==> config.mk <==
export PLATFORM = ihp-sg13g2
export DESIGN_NAME = dmem_access_ctrl
export DESIGN_NICKNAME = d
export VERILOG_FILES = /design/src/rtl/dmem_access_ctrl_pkg.sv /design/src/rtl/dmem_access_ctrl_load_ext.sv /design/src/rtl/dmem_access_ctrl.sv
export SDC_FILE = /design/constraint.sdc
export NUM_CORES = 1
export LEC_CHECK = 0
export ABC_CLOCK_PERIOD_IN_PS = 2400
export BUFFER_PORTS_ARGS = -buffer_cell sg13g2_buf_2
export CAP_MARGIN = 20
export CORE_ASPECT_RATIO = 1.1
export CORE_MARGIN = 20
export CORE_UTILIZATION = 40
export DETAILED_ROUTE_END_ITERATION = 12
export GPL_TIMING_DRIVEN = 1
export PLACE_DENSITY = 0.68
export SLEW_MARGIN = 15
export SYNTH_ARGS = -nofsm -noshare
export SYNTH_HDL_FRONTEND = slang
export SYNTH_SLANG_ARGS = --single-unit
==> constraint.sdc <==
create_clock -name clk -period 2.4 [get_ports clk]
set_input_delay 0.24 -clock clk [delete_from_list [all_inputs] [get_ports clk]]
set_output_delay 0.24 -clock clk [all_outputs]
set_load 0.02 [all_outputs]
==> src/rtl/dmem_access_ctrl_pkg.sv <==
// Shared definitions for the MEM-stage data-memory access controller:
// load/store opcodes, FSM state encoding and the misalignment predicate.
package dmem_access_ctrl_pkg;

    localparam logic [5:0] OP_LB  = 6'b100000;
    localparam logic [5:0] OP_LH  = 6'b100001;
    localparam logic [5:0] OP_LW  = 6'b100011;
    localparam logic [5:0] OP_LBU = 6'b100100;
    localparam logic [5:0] OP_LHU = 6'b100101;
    localparam logic [5:0] OP_SB  = 6'b101000;
    localparam logic [5:0] OP_SH  = 6'b101001;
    localparam logic [5:0] OP_SW  = 6'b101011;

    typedef enum logic [1:0] {
        ST_IDLE = 2'd0,
        ST_BUSY = 2'd1,
        ST_RESP = 2'd2
    } state_t;

    function automatic logic is_load(input logic [5:0] op);
        return op inside {OP_LB, OP_LH, OP_LW, OP_LBU, OP_LHU};
    endfunction

    function automatic logic is_store(input logic [5:0] op);
        return op inside {OP_SB, OP_SH, OP_SW};
    endfunction

    // Words need both low address bits clear, halfwords only bit 0.
    function automatic logic misaligned(input logic [5:0] op, input logic [1:0] off);
        logic mis;
        case (op)
            OP_LW, OP_SW:          mis = (off != 2'b00);
            OP_LH, OP_LHU, OP_SH:  mis = off[0];
            default:               mis = 1'b0;
        endcase
        return mis;
    endfunction

endpackage

==> src/rtl/dmem_access_ctrl_load_ext.sv <==
// Load data extraction: selects the addressed byte/halfword from a little-endian
// word and sign- or zero-extends it. Purely combinational.
module dmem_access_ctrl_load_ext
    import dmem_access_ctrl_pkg::*;
(
    input  logic [5:0]  op,
    input  logic [1:0]  byte_off,
    input  logic [31:0] word,
    output logic [31:0] result
);

    logic [7:0]  byte_sel;
    logic [15:0] half_sel;

    // NOTE: every signal written in always_comb gets a value on every path, so no latch is inferred.
    always_comb begin
        byte_sel = word[{byte_off, 3'b000} +: 8];
        half_sel = byte_off[1] ? word[31:16] : word[15:0];
        case (op)
            OP_LB:   result = {{24{byte_sel[7]}}, byte_sel};
            OP_LBU:  result = {24'h0, byte_sel};
            OP_LH:   result = {{16{half_sel[15]}}, half_sel};
            OP_LHU:  result = {16'h0, half_sel};
            default: result = word;
        endcase
    end

endmodule

==> src/rtl/dmem_access_ctrl.sv <==
// MEM-stage data-memory access controller: req/ack handshake with a
// variable-latency memory, pipeline stall, load extension, misalign and timeout flags.
module dmem_access_ctrl
    import dmem_access_ctrl_pkg::*;
#(
    parameter int TIMEOUT = 16,
    parameter int CNT_W   = 5
)
(
    input  logic        clk,
    input  logic        rst,
    input  logic        req_valid,
    input  logic [5:0]  OP,
    input  logic [31:0] addr,
    input  logic [31:0] wdata,
    input  logic [3:0]  be,
    output logic        stall,
    output logic [31:0] rdata,
    output logic        rdata_valid,
    output logic        addr_err,
    output logic        bus_err,
    output logic        mem_req,
    output logic        mem_we,
    output logic [31:0] mem_addr,
    output logic [31:0] mem_wdata,
    output logic [3:0]  mem_be,
    input  logic        mem_ack,
    input  logic [31:0] mem_rdata
);

    state_t           state;
    logic [CNT_W-1:0] cnt;
    logic [5:0]       lat_op;
    logic [31:0]      lat_addr;
    logic [31:0]      lat_wdata;
    logic [3:0]       lat_be;

    logic        handled;
    logic        misalign;
    logic        accept;
    logic        timeout;
    logic [31:0] ext_data;

    assign handled  = is_load(OP) || is_store(OP);
    assign misalign = misaligned(OP, addr[1:0]);
    assign accept   = req_valid && handled && !misalign;
    assign timeout  = (cnt == CNT_W'(TIMEOUT - 1));

    // Stall must freeze the pipeline in the acceptance cycle itself, and fall with reset.
    assign stall = !rst && ((state == ST_BUSY) || (state == ST_IDLE && accept));

    always_comb begin
        mem_we    = is_store(lat_op);
        mem_addr  = {lat_addr[31:2], 2'b00};
        mem_be    = is_store(lat_op) ? lat_be : 4'b1111;
        case (lat_op)
            OP_SB:   mem_wdata = {4{lat_wdata[7:0]}};
            OP_SH:   mem_wdata = {2{lat_wdata[15:0]}};
            default: mem_wdata = lat_wdata;
        endcase
    end

    dmem_access_ctrl_load_ext u_load_ext (
        .op       (lat_op),
        .byte_off (lat_addr[1:0]),
        .word     (mem_rdata),
        .result   (ext_data)
    );

    // NOTE: sequential state uses non-blocking assignments so every flop samples pre-edge values.
    always_ff @(posedge clk or posedge rst) begin
        if (rst) begin
            state       <= ST_IDLE;
            cnt         <= '0;
            lat_op      <= '0;
            lat_addr    <= '0;
            lat_wdata   <= '0;
            lat_be      <= '0;
            mem_req     <= 1'b0;
            rdata       <= '0;
            rdata_valid <= 1'b0;
            addr_err    <= 1'b0;
            bus_err     <= 1'b0;
        end else begin
            rdata_valid <= 1'b0;
            addr_err    <= 1'b0;
            bus_err     <= 1'b0;
            case (state)
                ST_IDLE: begin
                    if (accept) begin
                        lat_op    <= OP;
                        lat_addr  <= addr;
                        lat_wdata <= wdata;
                        lat_be    <= be;
                        mem_req   <= 1'b1;
                        cnt       <= '0;
                        state     <= ST_BUSY;
                    end else if (req_valid && handled && misalign) begin
                        addr_err  <= 1'b1;
                    end
                end
                ST_BUSY: begin
                    cnt <= cnt + 1'b1;
                    // An ack on the final allowed cycle still completes normally.
                    if (mem_ack) begin
                        mem_req <= 1'b0;
                        state   <= ST_RESP;
                        if (is_load(lat_op)) begin
                            rdata       <= ext_data;
                            rdata_valid <= 1'b1;
                        end
                    end else if (timeout) begin
                        mem_req <= 1'b0;
                        bus_err <= 1'b1;
                        rdata   <= '0;
                        state   <= ST_RESP;
                    end
                end
                ST_RESP: begin
                    cnt   <= '0;
                    state <= ST_IDLE;
                end
                default: state <= ST_IDLE;
            endcase
        end
    end

endmodule

Yosys cells after proc, flatten, opt, wreduce, memory -nomap -nowiden:

Cells that the tools add are included.
Widths: inputs -> output; s select.

* $add $sub $neg: 1
* multiply operators: 0
* divide/modulo/power cells: 0
* order comparisons: 0
* equal/unequal tests: 22
* shift-type cells: 1
* multiplexer cells: 27
* bitwise gates (word level): 0
* reduce and logical (&&, ||, !) cells: 25

Operators with widths (count)
* $pmux 32 s4: 1
* $eq 6x6->1 const B: 16
* $mux 32: 3
* $pmux 32 s2: 1
* $shiftx 32x6->8: 1
* $mux 16: 1
* $pmux 5 s3: 1
* $mux 1: 12
* $reduce_bool 5->1: 2
* $reduce_bool 3->1: 3
* $mux 2: 3
* $reduce_and 2->1: 3
* $reduce_and 3->1: 2
* $reduce_bool 2->1: 3
* $add 5x1->5 const B: 1
* $eq 5x4->1 const B: 1
* $logic_and 1x1->1: 5
* $mux 5: 1
* $mux 4: 1
* $pmux 1 s2: 2
* $pmux 2 s2: 1
* $ne 3x3->1 const B: 1
* $reduce_or 3->1: 1
* $eq 2x1->1 const B: 1
* other kinds (7): 9

* flip-flop bits (word level): 117
* latch bits: 0
* memory bits (writable): 0
* ROM bits: 0
* bits of input ports: 110
* output and inout bits: 106
* word-level logic and storage cells: 87
* memories kept: 0

Logic depth before layout (Yosys ltp):

Gate-level depths: netlist of run 1.

* depth after elaboration: 8
* gate-level depth with buffers: 8
* gate-level depth less buffers: 5

Cells and area by module:

A second synthesis of run 1 with hierarchy kept.

* cells, all modules: 590
* area, all modules: 11272.6 sq um

By module, submodules not included
* dmem_access_ctrl: times used 1, cells each 485, area an instance 10140.7 sq um, sequential area each 5731.7 sq um
* dmem_access_ctrl_load_ext: times used 1, cells each 105, area an instance 1131.9 sq um, sequential area each 0.0 sq um

Worst setup path after synthesis of run 1:

Ideal clock, no wire load.

* kind: register -> output
* start point: reg lat_op[5]
* end point: out mem_wdata[20]
* arrival: 1.019 ns
* data required time: 2.160 ns
* path slack: 1.141 ns
* stages on the path, launching flop included: 6
* buffers on the path: 1
* path through: dfrbpq_1 -> nor2b_2 -> nand3b_1 -> nor2_2 -> buf_1 -> mux2_1

* longest elaborated chain between the ends: 2
* elaborated cells between the ends (all ways): 3
* classes of those cells: eq/ne (2); mux (1)

RTL lines
* start: declaration: line dmem_access_ctrl.sv:33 `logic [5:0] lat_op;`
* start signal: assignment: line dmem_access_ctrl.sv:75 `lat_op <= '0;`
* start signal: assignment: line dmem_access_ctrl.sv:91 `lat_op <= OP;`
* $eq 6x6->1: line dmem_access_ctrl.sv:56 `case (lat_op)`
* $pmux 32 s2 (*): line dmem_access_ctrl.sv:56
* end: declaration: line dmem_access_ctrl.sv:25 `output logic [31:0] mem_wdata,`

Every way passes the cells marked *; elsewhere a longest branch is shown, timed or not.

Worst setup path after layout of run 1:

Same ends and word-level chain as after synthesis.

==> results of run 1 <==
metal layers:
metal	track usage [%]	up-vias
Metal1	-	2458
Metal2	19.6	2072
Metal3	12.6	90
Metal4	0	0
Metal5	0	-
cells in the mapped netlist (all sizes together), types with 2 or more instances:
cell type    n  area [um2]
a21o        33         419
a21oi       56         508
a221oi       8         116
a22oi        2        21.7
and2        13         118
and3         2        25.4
buf         80         708
dfrbpq     117        5730
inv         19         103
mux2        96        1740
nand2       27         196
nand2b      13         118
nand3b       8         102
nand4        3        32.7
nor2        22         163
nor2b        4        39.9
nor3        13         118
nor4         5        65.3
o21ai       12         109
or2         10        90.7
sequential cells by signal (all words and copies together), names as in the netlist, 2 cells and up:
register   cells
lat_wdata     32
rdata         32
state          2
lat_addr      32
cnt            5
lat_op         6
lat_be         4
logic make-up (layout without fill, tap and decap cells):
family / count (synthesis) / count (layout)
buffers and inverters: 99 / 353
AOI/OAI and AO/OA: 111 / 111
muxes: 97 / 97
other: 1 / 2
and+or+nand+nor: 123 / 123
DFF: 117 / 117
power by group through the flow:
stage | Clock, mW | Combinational, mW | Sequential (mW)
CTS | 2.77 | 1.78 | 3.73
global placement | 0 | 1.75 | 3.73
global route | 2.88 | 1.89 | 3.79
floorplan | 0 | 1.05 | 3.76
detailed placement | 0 | 1.77 | 3.75
finish | 2.73 | 1.76 | 3.73
metrics by stage:
| step | setup WS, ps | std cells | utilization, % | hold WS, ps |
|---|---|---|---|---|
| 2_1_floorplan | 926 | 549 | - | 266 |
| 3_3_place_gp | 764 | 743 | 47.7 | 275 |
| 3_5_place_dp | 710 | 743 | 47.7 | 280 |
| 4_1_cts | 523 | 803 | 53.8 | 40.8 |
| 5_1_grt | 379 | 803 | 53.8 | 14.1 |
| 6_report | 531 | 803 | 53.8 | 62.6 |
cell type report:
cell class | count | share of cell area, %
inverters | 19 | 0.759
repair buffers | 274 | 17.3
multi-input cells | 331 | 29.3
tie cells | 2 | 0.105
clock buffers | 49 | 10.8
clock inverters | 11 | 0.432
flip-flops and latches | 117 | 41.3
worst max path at each step:
| stage | from | endpoint | slack [ps] |
|---|---|---|---|
| 6_report | lat_op[5] | mem_wdata[20] | 530 |
| 5_1_grt | lat_op[5] | mem_wdata[8] | 380 |
| 4_1_cts | lat_op[5] | mem_wdata[8] | 520 |
| 3_5_place_dp | OP[4] | lat_wdata[4] | 710 |
| 3_3_place_gp | OP[1] | lat_wdata[1] | 760 |
| 2_1_floorplan | rst | addr_err | 930 |
==> impl_metrics.csv, run 1 <==
group,metric,value,unit
power,net-switching-power,1.96,mW
clock_network,cts_tree,"done",
global_route,grt_pass1_wl,36400,um
min_path,hold_depth,2,
synthesis,synth_cell_types,31,
synthesis,ys_seq_area_share,54.0,%
routing,drt_iter0_markers,177,
synthesis,synth_mux_area_share,16.8,%
min_path,min_to,"bus_err",
timing,worst_slew_pin_slew,455,ps
global_route,grt_util_all_layers,7.86,%
final_layout,final_cell_mix,"buf_2, dfrbpq_1, mux2_1",
timing,timing.fmax,535,MHz
clock_network,clockBufferDepth,3,
min_path,hp-class,"input pin to flop",
routing,viasPerCell,5.75,
power,p_comb_share,21.4,%
outcome,run_status,"complete, but fails checks",
job,maxCapViolations,0,
worst_setup_path,reg2reg_depth,7,
timing,hold_viol,0,
worst_setup_path,cp.arrival,1630,ps
timing,setup_viol,0,
placement,gp_congestion,0.612,
power,ir_drop,6550,uV
min_path,holdCritStartpoint,"mem_ack",
final_layout,num-fill-cells,1426,
timing,slew_violations,0,
synthesis,syn_inst,548,
timing,rsz0062_at_grt,"no",
worst_setup_path,path_cells,"nor2b_2, nand3b_1, nor2_2, buf_1, mux2_1, buf_2",
power,p_total,8.22,mW
global_route,grt_max_degree,17,
final_layout,area_growth,30.8,%
worst_setup_path,critPathMaxStageDelay,240,ps
worst_setup_path,r2r-end,"rdata[0]",
timing,finClkSkew,13.1,ps
synthesis,synth_flop_cell,"dfrbpq_1",
timing,drv_fanout,1,
routing,dr_wl_metal3,11000,um
worst_setup_path,rr_startpoint,"lat_op[0]",
routing,drc,0,
synthesis,synth-simple-area-share,10.4,%
clock_network,clkSinkCount,117,
synthesis,synth-seq-cells,117,
global_route,first_global_vias,4903,
synthesis,synth_comb_area_leader,"multiplexers",
routing,routed_wl,24800,um
worst_setup_path,worstPathRequired,2160,ps
floorplanning,die_area,41200,um2
worst_setup_path,cp_max_fo,8,
floorplanning,io_pins,216,
floorplanning,start_util,41.1,%
floorplanning,num_rows,44,
clock_network,cts_max_level,5,
clock_network,post_cts_resized,0,
routing,routed.top_layer,"Metal4",
global_route,antenna_found_initial,0,
final_layout,num-nets-final,904,
routing,drtAntennaViolNets,0,
routing,drtPass1Iterations,4,
global_route,gr-total-overflow,0,
floorplanning,die_w,195,um
worst_setup_path,worstSetupEndpointType,"output port",
final_layout,final_common_cell,"buf_2",
clock_network,cts_root_buf,"buf_8",
synthesis,synth_area,10600,um2
clock_network,postCtsSetupBuffers,0,
placement,place_area,12300,um2
routing,wl_metal2,13200,um
timing,slew-limit-headroom,81.9,%
clock_network,numCtsBuffers,49,
power,seqPwrFrac,45.3,%
routing,wl_per_cell,30.8,um
final_layout,drive_above_1_share,33.4,%
worst_setup_path,critical_path_buf_inv_count,2,
clock_network,cts-hold-fix-buffers,0,
power,power.leakage,851,nW
power,powerDensity,592,nW/um2
worst_setup_path,crit_slowest_cell,"buf_1",
worst_setup_path,crit_cells,6,
worst_setup_path,path_class,"flop to output port",
power,p_int,6.26,mW
worst_setup_path,critPathLaunchType,"flop",
timing,setup_tns,0,ps
final_layout,finalInstanceArea,13900,um2
timing,finalCriticalPeriod,1870,ps
clock_network,clk_latency,370,ps
floorplanning,fp.dieH,211,um
floorplanning,tap_cells,0,
worst_setup_path,ff2ff_setup_slack,830,ps
worst_setup_path,critPathTopFamily,"simple AND/OR/NAND/NOR gates",
synthesis,synth_compound_area_share,11.1,%
synthesis,yosysWarningCount,1,
placement,hpwl,20200,um
outcome,failed_checks,"fanout limit",
floorplanning,core,25800,um2
final_layout,multi_input_area,4060,um2
power,switching_share,23.8,%
synthesis,avgSynthCellArea,19.4,um2
routing,wl_metal4,499,um
final_layout,diodes,0,
placement,numPortBuffers,213,
timing,period_share,77.9,%
synthesis,synthXorXnorAreaFrac,0,%
power,clkPwrFrac,33.3,%
routing,num_vias,4620,
clock_network,clkTransAtPathRegs,20,ps
final_layout,register_area,5730,um2
No activity file was read; power rests on OpenSTA's default activity.
==> run 2, diff against run 1 <==
--- a/config.mk
+++ b/config.mk
@@ -5,7 +5,7 @@
 export SDC_FILE = /design/constraint.sdc
 export NUM_CORES = 1
 export LEC_CHECK = 0
-export ABC_CLOCK_PERIOD_IN_PS = 2400
+export ABC_CLOCK_PERIOD_IN_PS = 1700
 export BUFFER_PORTS_ARGS = -buffer_cell sg13g2_buf_2
 export CAP_MARGIN = 20
 export CORE_ASPECT_RATIO = 1.1
==> constraint.sdc (replaced) <==
create_clock -name clk -period 1.7 [get_ports clk]
set_input_delay 0.17 -clock clk [delete_from_list [all_inputs] [get_ports clk]]
set_output_delay 0.17 -clock clk [all_outputs]
set_load 0.02 [all_outputs]
==> impl_metrics.csv, run 2 (same netlist as run 1, synthesis figures left out) <==
group,metric,value,unit
placement,numPortBuffers,213,
floorplanning,io_pins,216,
worst_setup_path,path_cells,"nor2b_2, nand3b_1, buf_4, nor2_2, buf_8, buf_1, mux2_1, buf_2",
routing,routed_wl,27300,um
clock_network,clockBufferDepth,3,
worst_setup_path,r2r-end,"rdata[13]",
routing,drtPass1Iterations,4,
timing,slew-limit-headroom,82.1,%
worst_setup_path,cp_max_fo,5,
clock_network,cts_tree,"done",
final_layout,num-fill-cells,1309,
outcome,run_status,"complete, but fails checks",
worst_setup_path,worstSetupEndpointType,"output port",
timing,slew_violations,0,
timing,setup_viol,0,
final_layout,final_cell_mix,"buf_2, dfrbpq_1, mux2_1",
placement,place_area,12400,um2
worst_setup_path,ff2ff_setup_slack,270,ps
floorplanning,core,25800,um2
worst_setup_path,path_class,"flop to output port",
worst_setup_path,critPathLaunchType,"flop",
routing,drt_iter0_markers,229,
routing,wl_per_cell,30.9,um
timing,timing.fmax,628,MHz
placement,gp_congestion,0.609,
global_route,antenna_found_initial,0,
power,ir_drop,6750,uV
global_route,grt_util_all_layers,8.68,%
global_route,gr-total-overflow,0,
timing,finalCriticalPeriod,1590,ps
routing,drtAntennaViolNets,0,
clock_network,cts_max_level,5,
routing,viasPerCell,5.80,
final_layout,area_growth,43.1,%
timing,period_share,93.6,%
placement,hpwl,20400,um
timing,worst_slew_pin_slew,449,ps
worst_setup_path,rr_startpoint,"lat_op[5]",
timing,drv_fanout,1,
clock_network,clkSinkCount,117,
global_route,first_global_vias,5419,
floorplanning,die_area,41200,um2
timing,hold_viol,0,
final_layout,diodes,0,
final_layout,final_common_cell,"buf_2",
min_path,holdCritStartpoint,"OP[2]",
clock_network,clkTransAtPathRegs,20,ps
worst_setup_path,cp.arrival,1420,ps
min_path,hp-class,"input pin to flop",
job,maxCapViolations,0,
power,p_total,11.9,mW
floorplanning,num_rows,44,
worst_setup_path,reg2reg_depth,6,
routing,drc,0,
worst_setup_path,critPathMaxStageDelay,180,ps
final_layout,finalInstanceArea,15200,um2
final_layout,fin_util,58.9,%
timing,rsz0062_at_grt,"no",
power,powerDensity,781,nW/um2
final_layout,drive_above_1_share,31.8,%
floorplanning,fp.dieH,211,um
clock_network,cts_root_buf,"buf_8",
final_layout,reg.largest.list,"lat_addr: 32 flops, lat_wdata: 32 flops, rdata: 32 flops",
floorplanning,die_w,195,um
final_layout,num-nets-final,986,
min_path,min_to,"lat_op[2]",
global_route,grt_max_degree,17,
clock_network,numCtsBuffers,49,
min_path,hold_depth,2,
floorplanning,tap_cells,0,
power,power.leakage,801,nW
timing,holdWs,25.3,ps
outcome,failed_checks,"fanout limit",
routing,num_vias,5137,
clock_network,clk_latency,370,ps
global_route,grt_pass1_wl,40300,um
timing,finClkSkew,5.34,ps
timing,setup_tns,0,ps
worst_setup_path,crit_slowest_cell,"dfrbpq_1",
worst_setup_path,worstPathRequired,1530,ps
floorplanning,start_util,41.1,%
==> run 2: timing repair <==
| action | 4_1_cts | 5_1_grt |
|---|---|---|
| resized for setup | 4 | 5 |
| hold endpoints to repair | 67 | 2 |
| setup endpoints to repair | 22 | 23 |
| pin swaps | 2 | 2 |
| hold buffers | 67 | 2 |
| setup buffers | 2 | 3 |
==> run 2: per-layer routing <==
layer / track usage, % / wire (um) / vias up
Metal5: 0 / 0 / -
Metal1: - / - / 2619
Metal4: 0.238 / 834 / 0
Metal2: 22.9 / 15100 / 2390
Metal3: 12.7 / 11400 / 128
==> run 2: power breakdown <==
part	internal (mW)	switching, mW
logic	1.29	1.38
registers	4.88	0.391
clock network	2.80	1.10
==> run 2: layout make-up <==
class / instances / area [um2] / share of cell area (%)
clock buffer: 49 / 1500 / 9.91
clock inverter: 11 / 59.9 / 0.394
inverter: 19 / 105 / 0.693
multi-input combinational: 331 / 4070 / 26.8
sequential: 117 / 5730 / 37.8
tie: 2 / 14.5 / 0.0956
timing repair buffer: 356 / 3700 / 24.4
==> run 2: through the flow <==
| stage | setup slack [ps] | std cells |
|---|---|---|
| detailed placement | 34.5 | 751 |
| global route | 10.8 | 885 |
| CTS | 5.90 | 880 |
| global placement | 144 | 751 |
| finish | 109 | 885 |
| floorplan | 296 | 549 |
==> run 2: critical path, delay by kind of cell (launching register included) <==
family / cells / cell delay (ps)
mux: 1 / 170
simple gates: 3 / 300
flops: 1 / 180
buf+inv: 4 / 410
==> run 2: how the worst max path moves through the flow <==
| stage | start | end | slack [ps] | depth (start not counted) |
|---|---|---|---|---|
| floorplan | rst | addr_err | 300 | 1 |
| global placement | OP[4] | lat_addr[17] | 140 | 8 |
| detailed placement | OP[4] | lat_addr[10] | 30 | 8 |
| CTS | lat_op[5] | mem_wdata[22] | 6 | 7 |
| global route | lat_op[5] | mem_wdata[16] | 10 | 8 |
| finish | lat_op[5] | mem_wdata[16] | 110 | 8 |
==> run 3, diff against run 2 <==
--- a/config.mk
+++ b/config.mk
@@ -10,10 +10,11 @@
 export CAP_MARGIN = 20
 export CORE_ASPECT_RATIO = 1.1
 export CORE_MARGIN = 20
-export CORE_UTILIZATION = 40
+export CORE_UTILIZATION = 41
 export DETAILED_ROUTE_END_ITERATION = 12
 export GPL_TIMING_DRIVEN = 1
-export PLACE_DENSITY = 0.68
+export PLACE_DENSITY = 0.7
+export SETUP_SLACK_MARGIN = 0.05
 export SLEW_MARGIN = 15
 export SYNTH_ARGS = -nofsm -noshare
 export SYNTH_HDL_FRONTEND = slang
==> impl_metrics.csv, run 3 (same netlist as run 1, synthesis figures left out) <==
group,metric,value,unit
timing,setup_viol,0,
worst_setup_path,startpoint,"lat_op[5]",
placement,place_area,12400,um2
power,p_int,9.00,mW
floorplanning,io_pins,216,
routing,wl_metal2,14800,um
routing,wl_per_cell,30.5,um
clock_network,clkTransAtPathRegs,20,ps
clock_network,clkSinkCount,117,
global_route,grt_util_all_layers,8.57,%
timing,slew-limit-headroom,83.1,%
worst_setup_path,cp_max_fo,8,
floorplanning,die_area,40400,um2
power,switching_share,24.0,%
clock_network,clk_latency,370,ps
placement,numPortBuffers,213,
routing,routed_wl,27000,um
timing,slew_violations,0,
timing,setup_tns,0,ps
global_route,first_global_vias,5187,
placement,dp.cells,752,
timing,worst_slew_pin_slew,423,ps
worst_setup_path,cp.arrival,1400,ps
routing,drc,0,
timing,period_share,92.2,%
routing,dr_wl_metal3,11500,um
clock_network,cts_max_level,5,
final_layout,num-nets-final,988,
final_layout,register_area,5730,um2
global_route,grt_util_metal3,12.8,%
global_route,top_usage_layer,"Metal2",
timing,timing.fmax,638,MHz
power,power.leakage,747,nW
timing,hold_viol,0,
final_layout,num-fill-cells,1232,
floorplanning,start_util,42.6,%
worst_setup_path,path_class,"flop to output port",
min_path,holdCritStartpoint,"OP[0]",
worst_setup_path,rr_startpoint,"lat_op[5]",
global_route,gr-total-overflow,0,
clock_network,clockBufferDepth,3,
global_route,grt.metal2_usage,22.5,%
clock_network,cts_tree,"done",
final_layout,final_common_cell,"buf_2",
outcome,failed_checks,"fanout limit",
global_route,antenna_found_initial,0,
routing,num_vias,5061,
floorplanning,core,24900,um2
final_layout,multi_input_area,4070,um2
routing,wl_metal4,703,um
floorplanning,num_rows,43,
timing,finalCriticalPeriod,1570,ps
power,powerDensity,779,nW/um2
min_path,hp-class,"input pin to flop",
global_route,grt_max_degree,17,
routing,drtAntennaViolNets,0,
floorplanning,die_w,193,um
final_layout,reg.largest.list,"lat_addr: 32 flops, lat_wdata: 32 flops, rdata: 32 flops",
power,net-switching-power,2.85,mW
power,p_comb_share,22.8,%
floorplanning,tap_cells,0,
worst_setup_path,worstPathRequired,1530,ps
outcome,run_status,"complete, but fails checks",
final_layout,diodes,0,
global_route,metal4_usage,0.0670,%
power,ir_drop,10900,uV
routing,drtPass1Iterations,4,
power,seqPwrFrac,44.4,%
floorplanning,fp.dieH,209,um
placement,hpwl,20200,um
worst_setup_path,r2r-end,"rdata[13]",
placement,gp_congestion,0.595,
timing,rsz0062_at_grt,"yes",
global_route,grt_pass1_wl,38500,um
worst_setup_path,reg2reg_depth,10,
worst_setup_path,critPathLaunchType,"flop",
final_layout,finalInstanceArea,15200,um2
clock_network,cts_root_buf,"buf_8",
final_layout,final_cells,887,
power,clkPwrFrac,32.7,%
final_layout,final_cell_mix,"buf_2, dfrbpq_1, mux2_1",
final_layout,drive_above_1_share,32.0,%
timing,drv_fanout,1,
routing,viasPerCell,5.71,
worst_setup_path,ff2ff_setup_slack,160,ps
routing,drt_iter0_markers,245,
worst_setup_path,worstSetupEndpointType,"output port",
final_layout,area_growth,43.5,%
timing,finClkSkew,5.59,ps
min_path,hold_depth,2,
clock_network,numCtsBuffers,49,
job,maxCapViolations,0,
min_path,min_to,"lat_op[0]",
run 3: cell count changes in the layout (fill, tap and decap cells not counted):
cell | previous run | this run
buf_8 | 37 | 39
buf_1 | 60 | 61
mux2_1 | 96 | 95
mux2_2 | 0 | 1
a21oi_1 | 56 | 55
buf_2 | 220 | 221
a21oi_2 | 0 | 1
buf_4 | 3 | 1
run 3: metrics by stage:
stage | power, mW | worst slack (ps) | util (%) | hold WS [ps]
CTS | 11.8 | 96.1 | 60.6 | 0.551
floorplan | 6.80 | 296 | - | 231
global route | 12.3 | 49.8 | 61.2 | 1.76
global placement | 7.74 | 236 | 49.7 | 276
finish | 11.9 | 132 | 61.2 | 18.2
detailed placement | 7.80 | 119 | 49.7 | 281
run 3: layout make-up:
class / instances / share of cell area, %
tie: 2 / 0.0954
clock inverter: 11 / 0.393
clock buffer: 49 / 9.88
sequential: 117 / 37.7
timing repair buffer: 358 / 24.5
multi-input combinational: 331 / 26.8
inverter: 19 / 0.691
run 3: what timing repair did:
item	in CTS	in global routing
endpoints found under the hold margin	64	5
endpoints found under the setup margin	22	10
resized for setup	9	6
setup buffers	5	1
pin swaps	2	1
hold buffers	64	5
cloned	0	0
run 3: power by group through the flow:
| stage | registers [mW] | logic (mW) | clock network [mW] |
|---|---|---|---|
| 6_report | 5.27 | 2.70 | 3.88 |
| 5_1_grt | 5.35 | 2.89 | 4.06 |
| 4_1_cts | 5.27 | 2.65 | 3.91 |
| 3_5_place_dp | 5.28 | 2.52 | 0 |
| 3_3_place_gp | 5.27 | 2.47 | 0 |
| 2_1_floorplan | 5.31 | 1.48 | 0 |
run 3: per-layer routing:
metal   vias to the layer above  part of all wire (%)
Metal5                        -                 0.074
Metal4                        4                   2.6
Metal3                      106                    43
Metal2                     2332                    55
Metal1                     2619                     -
run 3: worst max path at each step:
| stage | end | slack, ps |
|---|---|---|
| floorplan | addr_err | 300 |
| global placement | rdata[13] | 240 |
| detailed placement | lat_addr[18] | 120 |
| CTS | mem_wdata[16] | 100 |
| global route | rdata[27] | 50 |
| finish | mem_wdata[10] | 130 |
run 3: worst max-delay path: stages, from the launching register on:
cell	delay, ps
dfrbpq_1	180
nor2b_2	120
nand3b_1	170
nor3_2	100
buf_4	160
mux2_1	190
buf_2	110
